`src/rtl/mem_arbiter.sv`:
```
// mem_arbiter: shares one single-ported fixed-latency memory between the IF and data ports.
// Optional MEM_ARB_RR_EN: round-robin between ports instead of fixed data-over-IF priority.
module mem_arbiter #(
  parameter int AW  = 10,
  parameter int LAT = 2
) (
  input  logic          clk,
  input  logic          rst,
  input  logic          if_req,
  input  logic [AW-1:0] if_addr,
  output logic [31:0]   if_rdata,
  output logic          if_ready,
  input  logic          d_req,
  input  logic          d_we,
  input  logic [AW-1:0] d_addr,
  input  logic [31:0]   d_wdata,
  output logic [31:0]   d_rdata,
  output logic          d_ready,
  output logic          m_en,
  output logic          m_we,
  output logic [AW-1:0] m_addr,
  output logic [31:0]   m_wdata,
  input  logic [31:0]   m_rdata,
  output logic          stall
);

  typedef enum logic [1:0] {IDLE, BUSY_I, BUSY_D} state_t;

  localparam logic [2:0] CNT_RD = 3'(LAT - 1);

  state_t     state, state_next;
  logic [2:0] cnt;
  logic       op_we;
  logic       elig_i, elig_d;
  logic       grant_i, grant_d;
  logic       done;

  // A port whose ready is pulsing this cycle must not be granted again off the same held request.
  assign elig_i = if_req & ~if_ready;
  assign elig_d = d_req & ~d_ready;
  assign stall  = elig_i | elig_d;

`ifdef MEM_ARB_RR_EN
  logic last_d;

  always_comb begin
    grant_i = 1'b0;
    grant_d = 1'b0;
    if (state == IDLE) begin
      if (elig_i && elig_d) begin
        grant_d = ~last_d;
        grant_i = last_d;
      end else begin
        grant_d = elig_d;
        grant_i = elig_i;
      end
    end
  end

  always_ff @(posedge clk) begin
    if (rst) begin
      last_d <= 1'b0;
    end else if (grant_d) begin
      last_d <= 1'b1;
    end else if (grant_i) begin
      last_d <= 1'b0;
    end
  end
`else
  always_comb begin
    grant_d = (state == IDLE) & elig_d;
    grant_i = (state == IDLE) & elig_i & ~elig_d;
  end
`endif

  always_ff @(posedge clk) begin
    if (rst) begin
      state <= IDLE;
    end else begin
      state <= state_next;
    end
  end

  always_comb begin
    state_next = state;
    done       = 1'b0;
    case (state)
      IDLE: begin
        if (grant_d) begin
          state_next = BUSY_D;
        end else if (grant_i) begin
          state_next = BUSY_I;
        end
      end
      BUSY_I, BUSY_D: begin
        if (cnt == 3'd0) begin
          done       = 1'b1;
          state_next = IDLE;
        end
      end
      default: state_next = IDLE;
    endcase
  end

  // op_we remembers a store after m_we drops, so completion leaves d_rdata alone.
  always_ff @(posedge clk) begin
    if (rst) begin
      cnt      <= 3'd0;
      op_we    <= 1'b0;
      m_en     <= 1'b0;
      m_we     <= 1'b0;
      m_addr   <= '0;
      m_wdata  <= '0;
      if_rdata <= '0;
      d_rdata  <= '0;
      if_ready <= 1'b0;
      d_ready  <= 1'b0;
    end else begin
      m_en     <= 1'b0;
      m_we     <= 1'b0;
      if_ready <= 1'b0;
      d_ready  <= 1'b0;
      if (grant_d) begin
        m_en    <= 1'b1;
        m_we    <= d_we;
        m_addr  <= d_addr;
        m_wdata <= d_wdata;
        op_we   <= d_we;
        cnt     <= d_we ? 3'd0 : CNT_RD;
      end else if (grant_i) begin
        m_en   <= 1'b1;
        m_addr <= if_addr;
        op_we  <= 1'b0;
        cnt    <= CNT_RD;
      end else if (done) begin
        if (state == BUSY_I) begin
          if_rdata <= m_rdata;
          if_ready <= 1'b1;
        end else begin
          if (!op_we) begin
            d_rdata <= m_rdata;
          end
          d_ready <= 1'b1;
        end
      end else if (state != IDLE) begin
        cnt <= cnt - 3'd1;
      end
    end
  end

endmodule

```
`config.mk`:
```
export PLATFORM = ihp-sg13g2
export DESIGN_NAME = mem_arbiter
export DESIGN_NICKNAME = d
export VERILOG_FILES = /design/src/rtl/mem_arbiter.sv
export SDC_FILE = /design/constraint.sdc
export NUM_CORES = 1
export LEC_CHECK = 0
export ABC_AREA = 1
export BUFFER_PORTS_ARGS = -buffer_cell sg13g2_buf_4
export CAP_MARGIN = 20
export CORE_ASPECT_RATIO = 1.4
export CORE_MARGIN = 30
export CORE_UTILIZATION = 50
export CTS_CLUSTER_DIAMETER = 60
export CTS_CLUSTER_SIZE = 8
export DETAILED_ROUTE_END_ITERATION = 8
export GPL_TIMING_DRIVEN = 0
export PLACE_DENSITY_LB_ADDON = 0.05
export SETUP_SLACK_MARGIN = 0.3
export SYNTH_ARGS = -nofsm -noshare
export SYNTH_HDL_FRONTEND = slang
export SYNTH_SLANG_ARGS = --single-unit
```
`constraint.sdc`:
```
create_clock -name clk -period 1 [get_ports clk]
set_input_delay 0.15 -clock clk [delete_from_list [all_inputs] [get_ports clk]]
set_output_delay 0.15 -clock clk [all_outputs]
set_load 0.02 [all_outputs]
```
==> results of run 1 <==
kinds of logic after synthesis:
group,count (synthesis),share of synthesized area (%)
AOI/OAI and AO/OA,229,22.8
DFF,116,62.3
and+or+nand+nor,43,3.98
buffers and inverters,144,10.6
xor gates and xnor gates,2,0.318
other,1,0.0795
per-stage QoR:
| step | instance area, um^2 | utilization [%] | TNS [ps] |
|---|---|---|---|
| 2_1_floorplan | 10200 | - | 0 |
| 3_3_place_gp | 13100 | 72.3 | -1880 |
| 3_5_place_dp | 13300 | 73.8 | -39840 |
==> impl_metrics.ini, run 1 <==
[run_status]
stop_stage = 4_1_cts
status = aborted with a tool error
flow.first_error = [ERROR DPL-0038] Utilization greater than 100%, impossible to legalize

[clocking]
cts_hold_buf = 63
cts_buffers = 49
postCtsResizedCells = 365
cts.htree.levels = 5
clockRootBuffer = sg13g2_buf_8
cts.sink_count = 116
clock_path_buffers = 3
cts.repair_timing.setup_buffer_count = 107

[floorplan]
placementRows = 42
initial_utilization_pct = 50.5
y_dimension_of_the_die_um = 220
io_pins = 200
chipWidth_um = 174

[logic_synthesis]
synth_largest_area_cell = sg13g2_dfrbpq_1
netlist-cell-type-count = 21
number_of_synthesized_register_bits = 116
commonest_register_cell_after_synthesis = sg13g2_dfrbpq_1
synth.cells.most_frequent = sg13g2_o21ai_1, sg13g2_dfrbpq_1, sg13g2_a21oi_1
synthCells = 535
post_synth.cell_area_avg_um2 = 17.1
mappedNetlistArea_mm2 = 0.00913
synth_top_area_share_pct = 62.3
yosys_warnings = 1
synth_seq_area_share_pct = 62.3
synth_most_common_cell = sg13g2_o21ai_1
yosys-top-cells-area = sg13g2_dfrbpq_1, sg13g2_o21ai_1, sg13g2_a21oi_1

[placed_design]
numPortBuffers = 199
dp_hpwl_mm = 21.1
gp_routability_congestion = 0.601
placed_cells_incl_taps = 886
dp_worst_setup_slack_ps = -540
==> run 2: changes to the inputs <==
==> config.mk (replaced) <==
export PLATFORM = ihp-sg13g2
export DESIGN_NAME = mem_arbiter
export DESIGN_NICKNAME = d
export VERILOG_FILES = /design/src/rtl/mem_arbiter.sv
export SDC_FILE = /design/constraint.sdc
export NUM_CORES = 1
export LEC_CHECK = 0
export ABC_AREA = 1
export BUFFER_PORTS_ARGS = -buffer_cell sg13g2_buf_4
export CAP_MARGIN = 20
export CORE_MARGIN = 30
export CORE_UTILIZATION = 40
export DETAILED_ROUTE_END_ITERATION = 8
export GPL_TIMING_DRIVEN = 0
export PLACE_DENSITY_LB_ADDON = 0.15
export SYNTH_ARGS = -nofsm -noshare
export SYNTH_HDL_FRONTEND = slang
export SYNTH_SLANG_ARGS = --single-unit
==> impl_metrics.ini, run 2 <==
[run_status]
status = finished with violations
failing_checks = fanout limit, setup timing

[grt]
grt_antenna_before_repair = 0
grt_util_all_layers_pct = 8.86
gr-total-overflow = 0
grt_first_pass_wirelength_mm = 43.6
pin_count_of_the_biggest_net_entering_global_routing = 17
grt_pass1_vias = 5487

[clocking]
cts_buffers = 49
cts.htree.levels = 5
clockRootBuffer = sg13g2_buf_8
clk_transition_reported_paths_ps = 30
clock_path_buffers = 3
worst_skew_pair.late_latency_ps = 370
cts.sink_count = 116
tritoncts = built

[hold_path]
hold_start = m_rdata[30]
min_delay_worst_endpoint = if_rdata[30]$_SDFFE_PP0P_
hold_path.class = in -> reg
holdPathStages = 3

[floorplan]
core_mm2 = 0.0222
y_dimension_of_the_die_um = 211
io_pins = 200
placementRows = 39
nWellTaps = 0
chipWidth_um = 211
initial_utilization_pct = 41.1
floorplan.die_area_mm2 = 0.0445

[layout]
top_regs = d_rdata: 32 flops, if_rdata: 32 flops, m_wdata: 32 flops
nNetsFinal = 1129
most-common-layout-cells = sg13g2_buf_4, sg13g2_o21ai_1, sg13g2_tiehi, sg13g2_inv_1, sg13g2_dfrbpq_1
fillerInstances = 878
post_layout_instance_count_excluding_filler_cells = 1050
layout.cells.most_common = sg13g2_buf_4
proportion_of_layout_cells_with_a_drive_suffix_above_1_pct = 33.3
synth_to_layout_area_growth_pct = 88.1
antenna_diode_instance_count = 0

[logic_synthesis]
synthCells = 535
synth_seq_area_share_pct = 62.3
synth.cells.most_frequent = sg13g2_o21ai_1, sg13g2_dfrbpq_1, sg13g2_a21oi_1
post_synth.cell_area_avg_um2 = 17.1
netlist-cell-type-count = 21
yosys_warnings = 1
commonest_register_cell_after_synthesis = sg13g2_dfrbpq_1
synth_top_area_share_pct = 62.3
synth_most_common_cell = sg13g2_o21ai_1
number_of_synthesized_register_bits = 116
yosys-top-cells-area = sg13g2_dfrbpq_1, sg13g2_o21ai_1, sg13g2_a21oi_1
mappedNetlistArea_mm2 = 0.00913
synth_largest_area_cell = sg13g2_dfrbpq_1

[timing]
final.setup.worst_slack_ps = -124
timing.max_slew.rel_slack_pct = 90.9
timing.fmax_mhz = 890
grt_setup_unrepaired = yes
min_period_ps = 1120
finalClockSkew_ps = 11.2
setup_viol = 91
fanout_violations = 1
endpoints_failing_hold = 0
worst-slew-pin-transition_ps = 229
report.final.slew_viol_count = 0
period_utilisation_layout_pct = 112

[critical_path]
worst_setup_path_start_kind = flip-flop
worst_path_most_repeated_cell = sg13g2_buf_16
crit_fanout = 8
critical_path_class = reg -> reg
critical_path_arrival_ps = 1370
cp_slowest_stage_delay_ps = 180
critical_path.endpoint_type = flip-flop
timing.critical_path.required_ps = 1240
timing.critical_path.max_delay_family = buffers and inverters
critical_path.cell_chain = nor2_2, nand2_2, inv_2, nand3_1, buf_4, buf_16, buf_16, buf_16, o21ai_1, a21oi_2
slowest_stage = sg13g2_dfrbpq_2
regToRegSetupSlack_ps = -120
r2r_end = d_rdata[7]$_SDFFE_PP0P_
worstPathBufferInverterCount = 5
worst-r2r-cell-count = 10
regToRegStartpoint = cnt[0]$_SDFFE_PP0P_

[placed_design]
gp_routability_congestion = 0.585
dp_worst_setup_slack_ps = -471
numPortBuffers = 199
placed_cells_incl_taps = 886
dp_hpwl_mm = 21.4

[detailed_routing]
routed_wl_mm = 30.3
postRouteAntennaNets = 0
routedLengthmetal2_mm = 17.3
drt-wirelength-per-cell_um = 28.9
routed-wl-metal3_mm = 12.2
drtIter0Drc = 334
vias = 5331
remaining_drc_errors = 0
detail_route.vias_per_cell = 5.08
drt_pass1_iterations = 5
routed-wl-metal4_um = 796

[job]
max_cap_violations = 0

[pwr]
power.ir.vdd_worst_mv = 17.0
power_density_mw_per_mm2 = 1000
p_leak_nw = 515
-- run 2: worst register-to-register path: stages, from the launching register on --
cell             delay, ps
sg13g2_dfrbpq_2        180
sg13g2_nor2_2           70
sg13g2_nand2_2          60
sg13g2_inv_2            50
sg13g2_nand3_1         110
sg13g2_buf_4           120
sg13g2_buf_16           80
sg13g2_buf_16           70
sg13g2_buf_16           70
sg13g2_o21ai_1         120
sg13g2_a21oi_2          70
-- run 2: worst max-delay path by stage --
| stage | slack (ps) | endpoint | depth (start not counted) | from |
|---|---|---|---|---|
| floorplan | 30 | m_addr[0]$_SDFFE_PP0P_ | 8 | d_ready$_SDFF_PP0_ |
| global placement | -170 | d_rdata[3]$_SDFFE_PP0P_ | 6 | rst |
| detailed placement | -470 | m_wdata[20]$_SDFFE_PP0P_ | 8 | state[0]$_SDFFE_PP0P_ |
| CTS | -80 | d_rdata[28]$_SDFFE_PP0P_ | 10 | cnt[1]$_SDFFE_PP0P_ |
| global route | -170 | d_rdata[7]$_SDFFE_PP0P_ | 10 | cnt[0]$_SDFFE_PP0P_ |
| finish | -120 | d_rdata[7]$_SDFFE_PP0P_ | 10 | cnt[0]$_SDFFE_PP0P_ |
-- run 2: per-stage QoR --
step	setup TNS [ps]	hold WS [ps]	utilization, %	instance area, um^2	power, mW
CTS	-2190	-39.4	74.4	16500	16.8
detailed placement	-37900	280	59.0	13100	9.53
global route	-9770	9.23	77.3	17200	17.8
finish	-4490	7.38	77.3	17200	17.2
floorplan	0	250	-	9960	8.28
global placement	-5960	278	57.8	12800	9.40
-- run 2: routing by layer --
metal,track usage [%],share of wire (%)
Metal5,0,0.089
Metal2,23.7,57
Metal4,0,2.6
Metal3,12.9,40
-- run 2: layout make-up --
type / instances / area, um^2 / share of cell area [%]
clock inverters: 12 / 65.3 / 0.380
multi-input cells: 274 / 2600 / 15.2
repair buffers: 340 / 5220 / 30.4
tie cells: 116 / 842 / 4.90
plain buffers: 36 / 637 / 3.71
flip-flops and latches: 116 / 5690 / 33.2
clock buffers: 49 / 1500 / 8.76
inverters: 107 / 604 / 3.52
-- run 2: kinds of logic (layout without fill, tap and decap cells) --
logic type / count (synthesis) / after routing / share of synthesized area, %
xor gates and xnor gates: 2 / 2 / 0.318
AOI/OAI and AO/OA: 229 / 229 / 22.8
DFF: 116 / 116 / 62.3
buffers and inverters: 144 / 544 / 10.6
and+or+nand+nor: 43 / 43 / 3.98
other: 1 / 116 / 0.0795
-- run 2: timing repair --
action | 4_1_cts | 5_1_grt
resized for setup | 86 | 61
setup buffers | 33 | 10
endpoints found under the hold margin | 92 | 1
pin swaps | 12 | 29
hold buffers | 64 | 1
endpoints found under the setup margin | 109 | 102
-- run 2: power breakdown --
group | switching [mW] | internal (mW)
combinational | 1.50 | 1.77
clock | 1.90 | 4.77
sequential | 0.215 | 7.04
total | 3.62 | 13.6
(Power assumes the default switching activity.)
==> run 3: changes to the inputs <==
==> constraint.sdc (replaced) <==
create_clock -name clk -period 1.05 [get_ports clk]
set_input_delay 0.1575 -clock clk [delete_from_list [all_inputs] [get_ports clk]]
set_output_delay 0.1575 -clock clk [all_outputs]
set_load 0.02 [all_outputs]
==> impl_metrics.ini, run 3 (synthesis results as in run 2) <==
[run_status]
status = finished with violations
failing_checks = fanout limit, setup timing

[floorplan]
floorplan.die_area_mm2 = 0.0445
chipWidth_um = 211
placementRows = 39
nWellTaps = 0
core_mm2 = 0.0222
y_dimension_of_the_die_um = 211
io_pins = 200
initial_utilization_pct = 41.1

[timing]
period_utilisation_layout_pct = 102
min_period_ps = 1070
timing.fmax_mhz = 936
fanout_violations = 1
worst-slew-pin-transition_ps = 215
final.setup.worst_slack_ps = -18.6
setup_viol = 7
final.hold.worst_slack_ps = 16.8
timing.max_slew.rel_slack_pct = 91.4
endpoints_failing_hold = 0
grt_setup_unrepaired = yes
report.final.slew_viol_count = 0
setup_total_negative_slack_ps = -36.9
finalClockSkew_ps = 10.9

[detailed_routing]
postRouteAntennaNets = 0
remaining_drc_errors = 0
routed_wl_mm = 29.8
drtIter0Drc = 319
drt-wirelength-per-cell_um = 28.6
detail_route.vias_per_cell = 5.07
vias = 5289
drt_pass1_iterations = 4

[clocking]
clk_transition_reported_paths_ps = 20
clockRootBuffer = sg13g2_buf_8
clock_path_buffers = 3
worst_skew_pair.late_latency_ps = 370
cts.sink_count = 116
cts_buffers = 49
cts.htree.levels = 5
tritoncts = built

[critical_path]
critical_path.cell_chain = inv_1, nor2_1, nand2_2, buf_8, buf_8, buf_4, buf_4, o21ai_1, a21oi_1
worst_setup_path_start_kind = flip-flop
critical_path.endpoint_type = flip-flop
crit_fanout = 8
cp_slowest_stage_delay_ps = 200
critical_path_class = reg -> reg
regToRegStartpoint = state[0]$_SDFFE_PP0P_
slowest_stage = sg13g2_dfrbpq_2
timing.critical_path.required_ps = 1290
setup.worst_path.start = state[0]$_SDFFE_PP0P_
critical_path_arrival_ps = 1310

[placed_design]
dp_hpwl_mm = 21.4
numPortBuffers = 199
dpl_cell_area_mm2 = 0.0131
gp_routability_congestion = 0.585
dp_worst_setup_slack_ps = -421
placed_cells_incl_taps = 886

[layout]
utilization_pct = 74.8
nNetsFinal = 1123
proportion_of_layout_cells_with_a_drive_suffix_above_1_pct = 30.8
final_design_area_no_fill_mm2 = 0.0166
synth_to_layout_area_growth_pct = 82.2
fillerInstances = 934
antenna_diode_instance_count = 0
most-common-layout-cells = sg13g2_buf_4, sg13g2_o21ai_1, sg13g2_tiehi, sg13g2_inv_1, sg13g2_dfrbpq_1
top_regs = d_rdata: 32 flops, if_rdata: 32 flops, m_wdata: 32 flops
post_layout_instance_count_excluding_filler_cells = 1044
layout.cells.most_common = sg13g2_buf_4

[grt]
grt_antenna_before_repair = 0
pin_count_of_the_biggest_net_entering_global_routing = 17
grt_first_pass_wirelength_mm = 43.2
grt_pass1_vias = 5458
grt_util_all_layers_pct = 8.79
gr-total-overflow = 0

[pwr]
power.ir.vdd_worst_mv = 13.5
total_power_mw = 16.1
p_leak_nw = 528
power_density_mw_per_mm2 = 968

[hold_path]
hold_path.class = in -> reg
hold_start = d_addr[0]

[job]
max_cap_violations = 0
## run 3: worst paths after layout
path / to / slack (ps) / cells after the start
setup / recovery: if_rdata[22]$_SDFFE_PP0P_ / -20 / 9
hold / removal: m_addr[0]$_SDFFE_PP0P_ / 20 / 3
setup reg to reg: if_rdata[22]$_SDFFE_PP0P_ / -20 / 9
hold reg to reg: if_rdata[29]$_SDFFE_PP0P_ / 290 / 2
## run 3: worst max-delay path: cells and delay by family (launching register included)
family / cells / cell delay (ps)
flops: 1 / 200
buf+inv: 5 / 390
simple gates: 2 / 190
compound gates: 2 / 160
## run 3: repair_timing
| action | CTS | global route |
|---|---|---|
| hold buffers | 62 | 3 |
| endpoints found under the hold margin | 85 | 3 |
| setup buffers | 28 | 11 |
| resized for setup | 71 | 34 |
| endpoints found under the setup margin | 109 | 98 |
| pin swaps | 10 | 14 |
## run 3: cell type report
cell class	instances	area, um^2	share of cell area (%)
buffer	35	483	2.90
tie	116	842	5.06
sequential	116	5690	34.2
inverter	107	597	3.59
multi-input combinational	274	2500	15.1
clock buffer	49	1500	9.05
timing repair buffer	335	4940	29.7
clock inverter	12	65.3	0.393
## run 3: power breakdown
group | total, mW | switching (mW) | internal [mW]
logic | 2.83 | 1.35 | 1.48
clock network | 6.36 | 1.81 | 4.54
registers | 6.91 | 0.203 | 6.70
total | 16.1 | 3.37 | 12.7
## run 3: metal layers
metal   global-route usage, %  wire length (um)  part of all wire [%]
Metal2                   23.5             17100                    57
Metal3                   12.8             12000                    40
Metal4                      0               736                   2.5
Metal5                      0                12                 0.040
==> run 4: changes to the inputs <==
--- a/config.mk
+++ b/config.mk
@@ -5,7 +5,7 @@
 export SDC_FILE = /design/constraint.sdc
 export NUM_CORES = 1
 export LEC_CHECK = 0
-export ABC_AREA = 1
+export ABC_AREA = 0
 export BUFFER_PORTS_ARGS = -buffer_cell sg13g2_buf_4
 export CAP_MARGIN = 20
 export CORE_MARGIN = 30
==> impl_metrics.ini, run 4 <==
[hold_path]
hold_path.class = in -> reg
hold_start = if_addr[4]

[critical_path]
critical_path.cell_chain = nor4_2, buf_1, nand2_2, buf_8, buf_16, nand2_2, a21oi_2
slowest_stage = sg13g2_dfrbpq_1
critical_path.endpoint_type = flip-flop
critical_path_class = reg -> reg
worst_path_most_repeated_cell = sg13g2_nand2_2
worstPathBufferInverterCount = 3
critical_path_arrival_ps = 1360
setup.worst_path.start = cnt[1]$_SDFFE_PP0P_
timing.critical_path.max_delay_family = simple AND/OR/NAND/NOR gates
regToRegStartpoint = cnt[1]$_SDFFE_PP0P_
cp_slowest_stage_delay_ps = 210
timing.critical_path.required_ps = 1280
crit_fanout = 8
worst_setup_path_start_kind = flip-flop

[logic_synthesis]
synthCells = 545
synth_top_area_share_pct = 60.9
mappedNetlistArea_mm2 = 0.00934
synth_largest_area_cell = sg13g2_dfrbpq_1
post_synth.cell_area_avg_um2 = 17.1
commonest_register_cell_after_synthesis = sg13g2_dfrbpq_1
yosys_warnings = 1
synth_most_common_cell = sg13g2_nand2_1
number_of_synthesized_register_bits = 116
netlist-cell-type-count = 26
synth.cells.most_frequent = sg13g2_nand2_1, sg13g2_a21oi_1, sg13g2_dfrbpq_1
synth_seq_area_share_pct = 60.9
yosys-top-cells-area = sg13g2_dfrbpq_1, sg13g2_nand2_1, sg13g2_a21oi_1

[pwr]
p_leak_nw = 530
sw_share_pct = 20.3
power_density_mw_per_mm2 = 864
power.internal_mw = 12.4
combinationalPowerShare_pct = 16.5
total_power_mw = 15.5
power.net_switching_mw = 3.14
clock_power_share_pct = 41.2
power_frac_seq_pct = 42.2
power.ir.vdd_worst_mv = 11.5

[detailed_routing]
postRouteAntennaNets = 0
drt_pass1_iterations = 4
drt-wirelength-per-cell_um = 29.6
detail_route.vias_per_cell = 5.17
remaining_drc_errors = 0
routed_wl_mm = 31.3
drtIter0Drc = 294
vias = 5475

[clocking]
clock_path_buffers = 3
cts_buffers = 49
clk_transition_reported_paths_ps = 20
worst_skew_pair.late_latency_ps = 370
clockRootBuffer = sg13g2_buf_8
tritoncts = built
cts.htree.levels = 5
cts.sink_count = 116

[grt]
pin_count_of_the_biggest_net_entering_global_routing = 17
grt_antenna_before_repair = 0
grt_first_pass_wirelength_mm = 42.4
grt_pass1_vias = 5536
grt_util_all_layers_pct = 8.50
gr-total-overflow = 0

[timing]
finalClockSkew_ps = 4.64
period_utilisation_layout_pct = 107
fanout_violations = 1
final.hold.worst_slack_ps = 61.1
report.final.slew_viol_count = 0
final.setup.worst_slack_ps = -73.8
timing.max_slew.rel_slack_pct = 86.3
grt_setup_unrepaired = yes
setup_viol = 70
timing.fmax_mhz = 890
endpoints_failing_hold = 0
worst-slew-pin-transition_ps = 343
min_period_ps = 1120

[placed_design]
dp_hpwl_mm = 21.9
numPortBuffers = 198
dp_worst_setup_slack_ps = -358
placed_cells_incl_taps = 895
gp_routability_congestion = 0.601

[run_status]
failing_checks = fanout limit, setup timing
status = finished with violations

[floorplan]
core_mm2 = 0.0230
y_dimension_of_the_die_um = 213
io_pins = 200
initial_utilization_pct = 40.6
placementRows = 40
nWellTaps = 0
chipWidth_um = 213
floorplan.die_area_mm2 = 0.0453

[layout]
synth_to_layout_area_growth_pct = 92.1
most-common-layout-cells = sg13g2_buf_4, sg13g2_nand2_1, sg13g2_tiehi, sg13g2_dfrbpq_1, sg13g2_nand2_2
layout.cells.most_common = sg13g2_buf_4
post_layout_instance_count_excluding_filler_cells = 1060
utilization_pct = 78.0
top_regs = d_rdata: 32 flops, if_rdata: 32 flops, m_wdata: 32 flops
nNetsFinal = 1139
antenna_diode_instance_count = 0
proportion_of_layout_cells_with_a_drive_suffix_above_1_pct = 45.9

[job]
max_cap_violations = 0
==> run 4: cell types whose count changed after synthesis, sizes merged, moves of 4 or more <==
cell,change
nand2,+192
a21oi,+8
buf,+6
and2,+4
o21ai,-111
nor2b,+5
or3,+10
nand2b,-9
inv,-107
nor2,+7
==> run 4: final cells by class <==
type | count | area (um^2)
flip-flops and latches | 116 | 5690
clock buffers | 49 | 1500
multi-input cells | 385 | 3920
repair buffers | 340 | 5210
tie cells | 116 | 842
clock inverters | 12 | 65.3
plain buffers | 42 | 709
fillers | 864 | 5070
==> run 4: power by group through the flow <==
stage          registers [mW]  clock network (mW)  logic, mW
6_report                 6.55                6.39       2.57
5_1_grt                  6.57                6.64       2.74
4_1_cts                  6.54                6.37       1.97
3_5_place_dp             6.58                   0       1.65
3_3_place_gp             6.57                   0       1.56
2_1_floorplan            6.72                   0      0.644
==> run 4: cell families (layout without fill, tap and decap cells) <==
kind of cell	count (synthesis)	count (layout)	synth area share [%]
other	1	116	0.0777
AND/OR/NAND/NOR	255	255	21.2
flip-flops	116	116	60.9
multiplexers	2	2	0.389
AO/OA/AOI/OAI	128	128	12.6
buffers and inverters	43	443	4.95
==> run 4: routing by layer <==
metal | vias up | wire length, um | GRT usage (%)
Metal4 | 0 | 800 | 0.0873
Metal1 | 2800 | - | -
Metal2 | 2543 | 17800 | 22.1
Metal5 | - | 0 | 0
Metal3 | 132 | 12800 | 12.8
==> run 4: what timing repair did <==
item                                    in CTS  in global routing
hold buffers                                65                  0
setup buffers                               13                 31
endpoints found under the hold margin       98                  0
endpoints found under the setup margin     100                102
gates resized for setup                     59                234
pin swaps                                    5                 93
==> run 4: worst paths after layout <==
path | to | slack, ps | cells after the start
hold reg to reg | if_rdata[4]$_SDFFE_PP0P_ | 290 | 2
setup reg to reg | if_rdata[12]$_SDFFE_PP0P_ | -70 | 7
setup / recovery | if_rdata[12]$_SDFFE_PP0P_ | -70 | 7
hold / removal | m_addr[4]$_SDFFE_PP0P_ | 60 | 4
==> run 4: worst min-delay path, stage by stage <==
cell and delay, ps:
sg13g2_buf_4 60, sg13g2_a21oi_1 40, sg13g2_or3_1 80, sg13g2_a21oi_1 50
==> run 4: stage by stage <==
step                TNS [ps]  cell area (um^2)
floorplan                  0             10200
global placement       -2290             13000
detailed placement    -21220             13300
CTS                    -3510             16300
global route           -9900             17900
finish                 -2140             17900
